`src/rtl/umi_crossbar_arb.sv`:
```
// umi_crossbar_arb: request-side arbiter that builds the one-hot select
// matrix for the UMI N x N crossbar, with per-output packet locking.
//
// Ports:
//   clk        clock
//   reset      synchronous active-high reset
//   req        N*N request matrix, bit j*N+i = input i wants output j;
//              also qualifies the beat on input i as valid
//   last       last[i] = current beat of input i ends its packet
//   out_ready  out_ready[j] = sink of output j accepts a beat
//   sel        N*N one-hot select, same layout as req
//   in_ready   in_ready[i] = beat on input i is accepted this cycle
//   out_valid  out_valid[j] = granted input still presents a beat
//   out_last   out_last[j] = granted input's beat is its last
//
// Build option: define UMI_CROSSBAR_ARB_FIXED_PRIO_EN for fixed
// lowest-index-first priority instead of round-robin.
module umi_crossbar_arb #(
    parameter     TARGET = "DEFAULT",
    parameter int N      = 4
) (
    input  logic           clk,
    input  logic           reset,
    input  logic [N*N-1:0] req,
    input  logic [N-1:0]   last,
    input  logic [N-1:0]   out_ready,
    output logic [N*N-1:0] sel,
    output logic [N-1:0]   in_ready,
    output logic [N-1:0]   out_valid,
    output logic [N-1:0]   out_last
);

    localparam int          IW = (N > 1) ? $clog2(N) : 1;
    localparam logic [IW:0] NW = (IW+1)'(N);

    typedef enum logic {
        ST_IDLE,
        ST_BUSY
    } state_t;

    // Index arithmetic modulo N without a divider.
    function automatic logic [IW-1:0] f_wrap(
        input logic [IW-1:0] base,
        input logic [IW-1:0] off
    );
        logic [IW:0] s;
        s = {1'b0, base} + {1'b0, off};
        if (s >= NW) s = s - NW;
        return s[IW-1:0];
    endfunction

    state_t        r_state     [N];
    state_t        w_state_nxt [N];
    logic [IW-1:0] r_owner     [N];
    logic [IW-1:0] w_owner_nxt [N];
`ifndef UMI_CROSSBAR_ARB_FIXED_PRIO_EN
    logic [IW-1:0] r_ptr       [N];
    logic [IW-1:0] w_ptr_nxt   [N];
`endif
    logic [IW-1:0] w_base      [N];

    logic [N-1:0]  w_row       [N];
    logic [N-1:0]  w_col       [N];
    logic [N-1:0]  w_cand      [N];
    logic [N-1:0]  w_sel_row   [N];
    logic [N-1:0]  w_inr_row   [N];
    logic [N-1:0]  w_inr_col   [N];
    logic [IW-1:0] w_win       [N];
    logic [N-1:0]  w_legal;
    logic [N-1:0]  w_found;
    logic [N-1:0]  w_busy;
    logic [N-1:0]  w_xfer;
    logic [N-1:0]  w_done;
    logic [N-1:0]  w_ov;
    logic [N-1:0]  w_ol;

    // Row j = requests for output j; column i = requests from input i.
    for (genvar gj = 0; gj < N; gj++) begin : g_mat
        assign w_row[gj] = req[gj*N +: N];
        for (genvar gi = 0; gi < N; gi++) begin : g_bit
            assign w_col[gi][gj]     = req[gj*N+gi];
            assign w_inr_col[gi][gj] = w_inr_row[gj][gi];
        end
    end

    // An input asking for several outputs at once takes part in no arbitration.
    for (genvar gi = 0; gi < N; gi++) begin : g_in
        assign w_legal[gi]  = $onehot0(w_col[gi]);
        assign in_ready[gi] = |w_inr_col[gi];
    end

    for (genvar gj = 0; gj < N; gj++) begin : g_out

`ifdef UMI_CROSSBAR_ARB_FIXED_PRIO_EN
        assign w_base[gj] = '0;
`else
        assign w_base[gj] = r_ptr[gj];
`endif

        assign w_cand[gj]  = w_row[gj] & w_legal;
        assign w_found[gj] = |w_cand[gj];
        assign w_busy[gj]  = (r_state[gj] == ST_BUSY);
        assign w_xfer[gj]  = w_busy[gj] & w_row[gj][r_owner[gj]]
                           & out_ready[gj];
        assign w_done[gj]  = w_xfer[gj] & last[r_owner[gj]];

        // Scan from the farthest offset down so the nearest hit wins.
        always_comb begin
            w_win[gj] = '0;
            for (int o = N-1; o >= 0; o--) begin
                if (w_cand[gj][f_wrap(w_base[gj], IW'(o))])
                    w_win[gj] = f_wrap(w_base[gj], IW'(o));
            end
        end

        // Reset gates the outputs so nothing transfers in the reset cycle.
        always_comb begin
            w_sel_row[gj] = '0;
            w_inr_row[gj] = '0;
            w_ov[gj]      = 1'b0;
            w_ol[gj]      = 1'b0;
            if (!reset && w_busy[gj]) begin
                w_sel_row[gj][r_owner[gj]] = 1'b1;
                w_inr_row[gj][r_owner[gj]] = out_ready[gj];
                w_ov[gj] = w_row[gj][r_owner[gj]];
                w_ol[gj] = last[r_owner[gj]];
            end
        end

        assign sel[gj*N +: N] = w_sel_row[gj];
        assign out_valid[gj]  = w_ov[gj];
        assign out_last[gj]   = w_ol[gj];

        always_comb begin
            w_state_nxt[gj] = r_state[gj];
            w_owner_nxt[gj] = r_owner[gj];
`ifndef UMI_CROSSBAR_ARB_FIXED_PRIO_EN
            w_ptr_nxt[gj]   = r_ptr[gj];
`endif
            unique case (r_state[gj])
                ST_IDLE: begin
                    if (w_found[gj]) begin
                        w_state_nxt[gj] = ST_BUSY;
                        w_owner_nxt[gj] = w_win[gj];
                    end
                end
                ST_BUSY: begin
                    // Grant is held until the last beat actually moves.
                    if (w_done[gj]) begin
                        w_state_nxt[gj] = ST_IDLE;
`ifndef UMI_CROSSBAR_ARB_FIXED_PRIO_EN
                        w_ptr_nxt[gj]   = f_wrap(r_owner[gj], IW'(1));
`endif
                    end
                end
                default: w_state_nxt[gj] = ST_IDLE;
            endcase
        end

        always_ff @(posedge clk) begin
            if (reset) begin
                r_state[gj] <= ST_IDLE;
                r_owner[gj] <= '0;
`ifndef UMI_CROSSBAR_ARB_FIXED_PRIO_EN
                r_ptr[gj]   <= '0;
`endif
            end else begin
                r_state[gj] <= w_state_nxt[gj];
                r_owner[gj] <= w_owner_nxt[gj];
`ifndef UMI_CROSSBAR_ARB_FIXED_PRIO_EN
                r_ptr[gj]   <= w_ptr_nxt[gj];
`endif
            end
        end
    end

endmodule

```
`config.mk`:
```
export PLATFORM = ihp-sg13g2
export DESIGN_NAME = umi_crossbar_arb
export DESIGN_NICKNAME = d
export VERILOG_FILES = /design/src/rtl/umi_crossbar_arb.sv
export SDC_FILE = /design/constraint.sdc
export NUM_CORES = 1
export LEC_CHECK = 0
export BUFFER_PORTS_ARGS = -buffer_cell sg13g2_buf_4
export CORE_UTILIZATION = 51
export CTS_BUF_LIST = sg13g2_buf_4 sg13g2_buf_8 sg13g2_buf_16
export CTS_CLUSTER_SIZE = 8
export DETAILED_ROUTE_END_ITERATION = 12
export GPL_TIMING_DRIVEN = 0
export PLACE_DENSITY = 0.79
export SLEW_MARGIN = 0
export SYNTH_ARGS = -nofsm -noshare
export SYNTH_HDL_FRONTEND = slang
export SYNTH_SLANG_ARGS = --single-unit
```
`constraint.sdc`:
```
create_clock -name clk -period 1.2 [get_ports clk]
set_clock_uncertainty 0.1 [all_clocks]
set_input_delay 0.3 -clock clk [delete_from_list [all_inputs] [get_ports clk]]
set_output_delay 0.3 -clock clk [all_outputs]
set_load 0.02 [all_outputs]
```
==> impl_metrics.py, run 1 <==
metrics = {
    "drt": {
        "antenna_left": 0,
        "vias": 2724,
        "route.metal3.wl_microns": 5410,
        "drt_iter0_drc": 304,
        "via_per_inst": 6.86,
        "first_pass_iters": 7,
        "wl_metal4_microns": 1340,
        "wl_metal2_microns": 5660,
        "drcViolationCount": 0,
        "wire_per_inst_microns": 31.3,
        "top_layer_used": "Metal5",
        "routed_wl_microns": 12400,
    },
    "worst_setup_path": {
        "cp-start-kind": "input pin",
        "required_ps": 800,
        "worstRegToRegCells": 9,
        "cp-startpoint": "reset",
        "reg2reg_to": "r_ptr[1][1]",
        "worst_r2r_startpoint": "r_owner[1][1]",
        "end_kind": "output port",
        "rrSetupSlack_ps": -120,
        "critPathMaxFanout": 4,
        "crit_end": "in_ready[2]",
        "worstPathArrival_ps": 1020,
        "path_class": "input pin to output port",
    },
    "clocking": {
        "cts_hold_buf": 0,
        "clockBufferDepth": 2,
        "cts.sinks": 20,
        "clkTransAtPathRegs_ps": 40,
        "cts_made_buffers": 5,
        "insertion_delay_ps": 190,
        "h-tree-depth": 2,
        "cts_tree": "built",
        "root_buffer": "buf_4",
    },
    "floorplan": {
        "die_x_microns": 119,
        "die_area_sq_um": 14200,
        "start_util_pct": 54.5,
        "fp.coreArea_sq_um": 6630,
        "rows": 21,
        "taps": 0,
        "io_pins": 54,
        "die-height_microns": 119,
    },
    "pwr": {
        "leakage_nw": 123,
        "p_per_area_nw_per_um2": 298,
        "worst_ir_drop_vdd_mv": 3.76,
    },
    "synth": {
        "yosysTopAreaCell": "dfrbpq_1",
        "ys_seq_area_share_pct": 27.1,
        "synth_warnings": 1,
        "netlist-cell-type-count": 22,
        "synth_top_cell_area_share_pct": 27.1,
        "syn_avg_cell_area_sq_um": 13.8,
        "ys_ff_latch": 20,
        "synthTopCellsByArea": "dfrbpq_1, nor2b_1, mux4_1",
        "netlist_instances": 261,
        "synthesis.area_sq_um": 3610,
    },
    "run": {
        "maxCapViolations": 0,
    },
    "cells_and_area": {
        "final_cell_mix": "buf_1, buf_4, buf_8",
        "design_area_sq_um": 5770,
        "final_util_pct": 87.1,
        "nFillCells": 225,
        "fin_nets": 425,
        "diodes": 0,
        "final_layout_size_suffix_gt1_share_pct": 34.3,
        "syn_to_final_growth_pct": 59.9,
    },
    "placement": {
        "hpwl_microns": 7160,
        "portBuffers": 53,
        "finalWeightedCongestion": 0.468,
        "dpl-instance-area_sq_um": 4600,
    },
    "outcome": {
        "status": "finished, violations left",
        "violations": "setup timing",
    },
    "global_routing": {
        "grt_pass1_wl_microns": 15200,
        "grt_max_degree": 9,
        "first_global_vias": 2264,
        "antenna_found_initial": 0,
        "gr-usage-all-layers_pct": 9.57,
        "grt_overflow": 0,
    },
    "timing": {
        "tightestPinTransition_ps": 287,
        "finalCritPeriodShare_pct": 118,
        "slew_headroom_pct": 88.6,
        "hold_violations": 0,
        "hold_ws_ps": 253,
        "fin_crit_ps": 1420,
        "rsz0062_at_grt": "yes",
        "setup_viol": 39,
        "slew_violations": 0,
        "worst_slack_ps": -218,
        "fmax_ghz": 0.705,
        "final.setup.tns_ps": -4780,
        "drv_fanout": 0,
    },
    "min_path": {
        "min_path_type": "register to register",
    },
}
==> through the flow <==
| step | power [mW] | setup WS (ps) | cells |
|---|---|---|---|
| floorplan | 1.16 | 29.7 | 280 |
| global placement | 1.28 | -199 | 333 |
| detailed placement | 1.29 | -355 | 339 |
| CTS | 1.66 | -187 | 374 |
| global route | 1.77 | -273 | 397 |
| finish | 1.72 | -218 | 397 |
==> synthesized netlist by cell type <==
cell type and instances:
and2_1 32, a21oi_1 20, mux4_1 8, inv_1 9, nand4_1 14, nand3_1 12, buf_16 4, and3_1 2
nand3b_1 2, dfrbpq_1 20, nor2b_1 38, xnor2_1 4, buf_1 2, a21o_1 4, a22oi_1 16, nor2_1 32
nand2_1 20, o21ai_1 6, tiehi 1, a221oi_1 12, buf_2 1, buf_8 2
==> registers in the layout, summed over array words and instances (netlist names) <==
register and cells:
r_owner 8, r_ptr 8, r_state 4
==> metal layers <==
layer	up-vias	track usage, %
Metal1	1221	-
Metal2	1269	24.1
Metal3	226	15.2
Metal5	-	0
Metal4	8	0
==> cell type report <==
type                       count  area (sq um)  share of cell area (%)
buffer                         9           290                    5.03
clock buffer                   5          72.6                    1.26
inverter                       9          49.0                   0.849
multi-input combinational    222          2460                    42.7
sequential                    20           996                    17.3
tie                           20           145                    2.51
timing repair buffer         112          1760                    30.4
==> worst max-delay path: stages <==
cell and delay [ps]:
buf_16 60, buf_2 80, nor2b_2 80, nor2b_2 180, nand3_1 130, nand4_1 80
buf_4 110
==> worst min-delay path by stage <==
stage,start,cells after the start,slack [ps],to
2_1_floorplan,r_ptr[1][0],2,210,r_ptr[1][0]
3_3_place_gp,r_ptr[0][1],2,230,r_ptr[0][1]
3_5_place_dp,r_ptr[1][0],2,230,r_ptr[1][0]
4_1_cts,r_ptr[1][0],2,240,r_ptr[1][0]
5_1_grt,r_ptr[1][1],2,270,r_ptr[1][1]
6_report,r_ptr[0][1],2,250,r_ptr[0][1]
==> cell families (layout without fill, tap and decap cells) <==
group           count (synthesis)  in the layout  synth area share [%]
other cells                     1             20                 0.201
xor+xnor                        4              4                  1.61
buf+inv                        18            135                  8.34
simple gates                  152            152                  36.7
compound gates                 58             58                  17.6
mux                             8              8                  8.44
flops                          20             20                  27.1
==> power breakdown <==
| part | switching (mW) | total (mW) | internal, mW |
|---|---|---|---|
| Sequential | 0.0158 | 0.953 | 0.937 |
| Clock | 0.148 | 0.301 | 0.153 |
| Combinational | 0.224 | 0.465 | 0.241 |
| Total | 0.388 | 1.72 | 1.33 |
==> repair_timing <==
action | CTS | global route
setup endpoints to repair | 40 | 38
pin swaps | 24 | 20
resized for setup | 69 | 40
setup buffers | 31 | 28
No activity file was read; power rests on OpenSTA's default activity.
==> run 2: changes to the inputs <==
--- a/config.mk
+++ b/config.mk
@@ -11,7 +11,8 @@
 export CTS_CLUSTER_SIZE = 8
 export DETAILED_ROUTE_END_ITERATION = 12
 export GPL_TIMING_DRIVEN = 0
-export PLACE_DENSITY = 0.79
+export HOLD_SLACK_MARGIN = 0.15
+export PLACE_DENSITY = 0.83
 export SLEW_MARGIN = 0
 export SYNTH_ARGS = -nofsm -noshare
 export SYNTH_HDL_FRONTEND = slang
==> impl_metrics.py, run 2 (same netlist as run 1, synthesis figures left out) <==
metrics = {
    "floorplan": {
        "rows": 21,
        "die_area_sq_um": 14200,
        "die-height_microns": 119,
        "fp.coreArea_sq_um": 6630,
        "start_util_pct": 54.5,
        "taps": 0,
        "die_x_microns": 119,
        "io_pins": 54,
    },
    "worst_setup_path": {
        "crit_chain": "nor2b_2, and2_2, nand3_1, nand4_1, buf_4",
        "cpPeakStageDelay_ps": 200,
        "cp_top_family": "simple AND/OR/NAND/NOR gates",
        "worst_r2r_startpoint": "r_owner[1][1]",
        "cp-startpoint": "r_state[1]",
        "critPathMaxFanout": 4,
        "crit_slowest_cell": "dfrbpq_2",
        "path_class": "register to output port",
        "worstPathArrival_ps": 1040,
        "cp-start-kind": "register",
        "end_kind": "output port",
        "required_ps": 800,
        "critical_path_buf_inv_count": 1,
    },
    "cells_and_area": {
        "nFillCells": 200,
        "final_common_cell": "buf_1",
        "diodes": 0,
        "fin_nets": 423,
        "final_layout_size_suffix_gt1_share_pct": 33.4,
        "final_cell_mix": "buf_1, buf_4, buf_8",
        "syn_to_final_growth_pct": 57.5,
        "reg_top3": "r_owner (8), r_ptr (8), r_state (4)",
    },
    "min_path": {
        "min_from": "r_ptr[0][0]",
        "min_path_type": "register to register",
    },
    "drt": {
        "wire_per_inst_microns": 33.5,
        "via_per_inst": 7.28,
        "vias": 2875,
        "antenna_left": 0,
        "drcViolationCount": 0,
        "routed_wl_microns": 13200,
        "first_pass_iters": 5,
        "drt_iter0_drc": 268,
    },
    "timing": {
        "fmax_ghz": 0.696,
        "slew_violations": 0,
        "hold_violations": 0,
        "finalCritPeriodShare_pct": 120,
        "tightestPinTransition_ps": 273,
        "worst_slack_ps": -236,
        "fin_crit_ps": 1440,
        "drv_fanout": 0,
        "rsz0062_at_grt": "yes",
        "setup_viol": 38,
        "slew_headroom_pct": 89.1,
    },
    "clocking": {
        "insertion_delay_ps": 190,
        "h-tree-depth": 2,
        "cts_tree": "built",
        "root_buffer": "buf_4",
        "clockBufferDepth": 2,
        "clkTransAtPathRegs_ps": 40,
        "cts.sinks": 20,
        "cts_made_buffers": 5,
    },
    "global_routing": {
        "gr-usage-all-layers_pct": 9.74,
        "grt_pass1_wl_microns": 15400,
        "first_global_vias": 2267,
        "grt_overflow": 0,
        "antenna_found_initial": 0,
        "grt_max_degree": 9,
    },
    "placement": {
        "portBuffers": 53,
        "place_ws_ps": -351,
        "hpwl_microns": 7350,
        "finalWeightedCongestion": 0.470,
    },
    "run": {
        "maxCapViolations": 0,
    },
    "pwr": {
        "p_per_area_nw_per_um2": 304,
        "leakage_nw": 134,
        "power_mw": 1.73,
        "worst_ir_drop_vdd_mv": 3.31,
    },
    "outcome": {
        "status": "finished, violations left",
        "violations": "setup timing",
    },
}
## run 2: metrics by stage
stage	hold WS [ps]	area (sq um)	cells	utilization, %	setup TNS [ps]
2_1_floorplan	213	3790	280	-	0
3_3_place_gp	232	4560	333	68.8	-3010
3_5_place_dp	239	4600	339	69.4	-7900
4_1_cts	249	5260	370	79.3	-2850
5_1_grt	270	5690	395	85.8	-6650
6_report	252	5690	395	85.8	-4760
## run 2: power breakdown
| group | internal [mW] | switching [mW] |
|---|---|---|
| combinational | 0.240 | 0.229 |
| sequential | 0.937 | 0.0177 |
| clock | 0.153 | 0.149 |
## run 2: final timing paths
| kind | to | slack, ps | cells after the start |
|---|---|---|---|
| worst max-delay path | in_ready[3] | -240 | 5 |
| worst max register to register | r_ptr[1][0] | -110 | 9 |
| worst min-delay path | r_ptr[0][0] | 250 | 2 |
| worst min register to register | r_ptr[0][0] | 250 | 2 |
## run 2: final cells by class
| cell class | count | area, sq um | share of cell area (%) |
|---|---|---|---|
| tie | 20 | 145 | 2.55 |
| clock buffer | 5 | 72.6 | 1.28 |
| timing repair buffer | 111 | 1690 | 29.7 |
| inverter | 9 | 49.0 | 0.861 |
| sequential | 20 | 998 | 17.5 |
| multi-input combinational | 222 | 2450 | 43.1 |
| buffer | 8 | 281 | 4.94 |
## run 2: metal layers
| metal | up-vias | global-route usage, % | wire (microns) |
|---|---|---|---|
| Metal5 | - | 0 | 70 |
| Metal4 | 20 | 0.334 | 2030 |
| Metal3 | 319 | 15.0 | 5500 |
| Metal2 | 1316 | 24.9 | 5630 |
| Metal1 | 1220 | - | - |
## run 2: worst min-delay path, cell delays in order (launching register included)
cell	delay [ps]
dfrbpq_1	210
a21oi_1	80
nor2_1	30
## run 2: repair_timing
| action | CTS | global route |
|---|---|---|
| setup buffers | 26 | 28 |
| endpoints found under the setup margin | 38 | 38 |
| hold buffers | 0 | 0 |
| resized for setup | 56 | 44 |
| pin swaps | 29 | 22 |
| gates cloned | 0 | 0 |
==> run 3: changes to the inputs <==
--- a/config.mk
+++ b/config.mk
@@ -6,13 +6,16 @@
 export NUM_CORES = 1
 export LEC_CHECK = 0
 export BUFFER_PORTS_ARGS = -buffer_cell sg13g2_buf_4
-export CORE_UTILIZATION = 51
+export CELL_PAD_IN_SITES_DETAIL_PLACEMENT = 0
+export CELL_PAD_IN_SITES_GLOBAL_PLACEMENT = 2
+export CORE_ASPECT_RATIO = 2
+export CORE_UTILIZATION = 31
 export CTS_BUF_LIST = sg13g2_buf_4 sg13g2_buf_8 sg13g2_buf_16
 export CTS_CLUSTER_SIZE = 8
 export DETAILED_ROUTE_END_ITERATION = 12
 export GPL_TIMING_DRIVEN = 0
 export HOLD_SLACK_MARGIN = 0.15
-export PLACE_DENSITY = 0.83
+export PLACE_DENSITY = 0.82
 export SLEW_MARGIN = 0
 export SYNTH_ARGS = -nofsm -noshare
 export SYNTH_HDL_FRONTEND = slang
==> impl_metrics.py, run 3 (same netlist as run 1, synthesis figures left out) <==
metrics = {
    "outcome": {
        "status": "finished, violations left",
        "violations": "setup timing",
    },
    "global_routing": {
        "grt_max_degree": 9,
        "first_global_vias": 2259,
        "gr-usage-all-layers_pct": 7.59,
        "grt_overflow": 0,
        "antenna_found_initial": 0,
        "grt_pass1_wl_microns": 16700,
    },
    "drt": {
        "first_pass_iters": 4,
        "drcViolationCount": 0,
        "wire_per_inst_microns": 28.4,
        "route.metal3.wl_microns": 3680,
        "drt_iter0_drc": 211,
        "via_per_inst": 6.24,
        "wl_metal2_microns": 6500,
        "antenna_left": 0,
        "routed_wl_microns": 11000,
        "vias": 2409,
        "wl_metal4_microns": 786,
    },
    "clocking": {
        "cts_made_buffers": 5,
        "root_buffer": "buf_8",
        "cts_hold_buf": 0,
        "h-tree-depth": 2,
        "cts.sinks": 20,
        "clockBufferDepth": 2,
        "clkTransAtPathRegs_ps": 30,
        "insertion_delay_ps": 140,
        "cts_tree": "built",
    },
    "worst_setup_path": {
        "worstPathArrival_ps": 950,
        "cpPeakStageDelay_ps": 160,
        "critical_path_buf_inv_count": 3,
        "path_class": "input pin to output port",
        "cp_top_family": "simple AND/OR/NAND/NOR gates",
        "crit_slowest_cell": "nor2b_2",
        "required_ps": 800,
        "end_kind": "output port",
        "critPathMaxFanout": 4,
        "crit_chain": "buf_16, buf_16, nor2b_2, nor2b_2, nand3_1, nand4_1, buf_4",
        "cp-start-kind": "input pin",
    },
    "floorplan": {
        "die_x_microns": 111,
        "die_area_sq_um": 20900,
        "rows": 40,
        "die-height_microns": 188,
        "start_util_pct": 31.5,
        "taps": 0,
        "io_pins": 54,
        "fp.coreArea_sq_um": 11500,
    },
    "timing": {
        "slew_violations": 0,
        "slew_headroom_pct": 92.0,
        "drv_fanout": 0,
        "hold_violations": 0,
        "final.setup.tns_ps": -2460,
        "fin_crit_ps": 1350,
        "finalCritPeriodShare_pct": 113,
        "rsz0062_at_grt": "yes",
        "fmax_ghz": 0.740,
        "setup_viol": 32,
        "worst_slack_ps": -151,
        "tightestPinTransition_ps": 200,
    },
    "cells_and_area": {
        "nFillCells": 700,
        "diodes": 0,
        "syn_to_final_growth_pct": 55.6,
        "final_common_cell": "buf_4",
        "design_area_sq_um": 5620,
        "final_cells": 386,
        "fin_nets": 414,
        "final_util_pct": 49.0,
        "final_cell_mix": "buf_4, buf_8, buf_1",
        "reg_top3": "r_owner (8), r_ptr (8), r_state (4)",
        "final_layout_size_suffix_gt1_share_pct": 35.5,
    },
    "placement": {
        "dp_cells": 339,
        "portBuffers": 53,
        "dpl-instance-area_sq_um": 4600,
        "place_ws_ps": -424,
        "hpwl_microns": 8650,
        "finalWeightedCongestion": 0.499,
    },
    "pwr": {
        "leakage_nw": 415,
        "worst_ir_drop_vdd_mv": 9.96,
        "p_per_area_nw_per_um2": 335,
    },
    "run": {
        "maxCapViolations": 0,
    },
    "min_path": {
        "min_path_type": "register to register",
    },
}
-- run 3: cell count changes in the layout (fill, tap and decap cells not counted), sizes merged --
cell,delta
buf,-9
-- run 3: final cells by class --
cell class                      count  area [sq um]  share of cell area, %
Multi-Input combinational cell    222          2470                   43.9
Timing Repair Buffer              101          1550                   27.7
Sequential cell                    20           996                   17.7
Buffer                              9           290                   5.17
Tie cell                           20           145                   2.58
Clock buffer                        5           118                   2.10
Inverter                            9          49.0                  0.872
-- run 3: path summary, 6_finish.rpt --
kind	cells past startpoint	startpoint	endpoint	slack, ps
setup / recovery	7	reset	in_ready[2]	-150
hold / removal	2	r_ptr[2][1]	r_ptr[2][1]	240
setup reg to reg	9	r_owner[0][1]	r_ptr[0][1]	-30
hold reg to reg	2	r_ptr[2][1]	r_ptr[2][1]	240
-- run 3: repair_timing --
item | in CTS | in global routing
gates cloned | 0 | 0
pin swaps | 26 | 22
gates resized for setup | 71 | 28
setup buffers | 34 | 15
endpoints found under the setup margin | 42 | 44
-- run 3: layer usage --
layer | part of all wire [%] | vias up | GRT usage [%]
Metal1 | - | 1198 | -
Metal2 | 59 | 1096 | 22.5
Metal3 | 34 | 115 | 8.97
Metal4 | 7.2 | 0 | 0.470
Metal5 | 0 | - | 0
-- run 3: power by group --
part	switching (mW)	internal, mW
clock	0.188	0.307
combinational	0.196	0.232
sequential	0.0182	0.940
total	0.402	1.48
-- run 3: worst min-delay path, cell delays in order (launching register included) --
cell and delay, ps:
dfrbpq_1 200, a21oi_1 80, nor2_1 30
-- run 3: per-stage QoR --
step	power (mW)	hold WS, ps
after detailed placement	1.30	232
after global placement	1.30	235
after global routing	1.96	270
final	1.88	239
after CTS	1.88	240
after floorplan	1.16	213
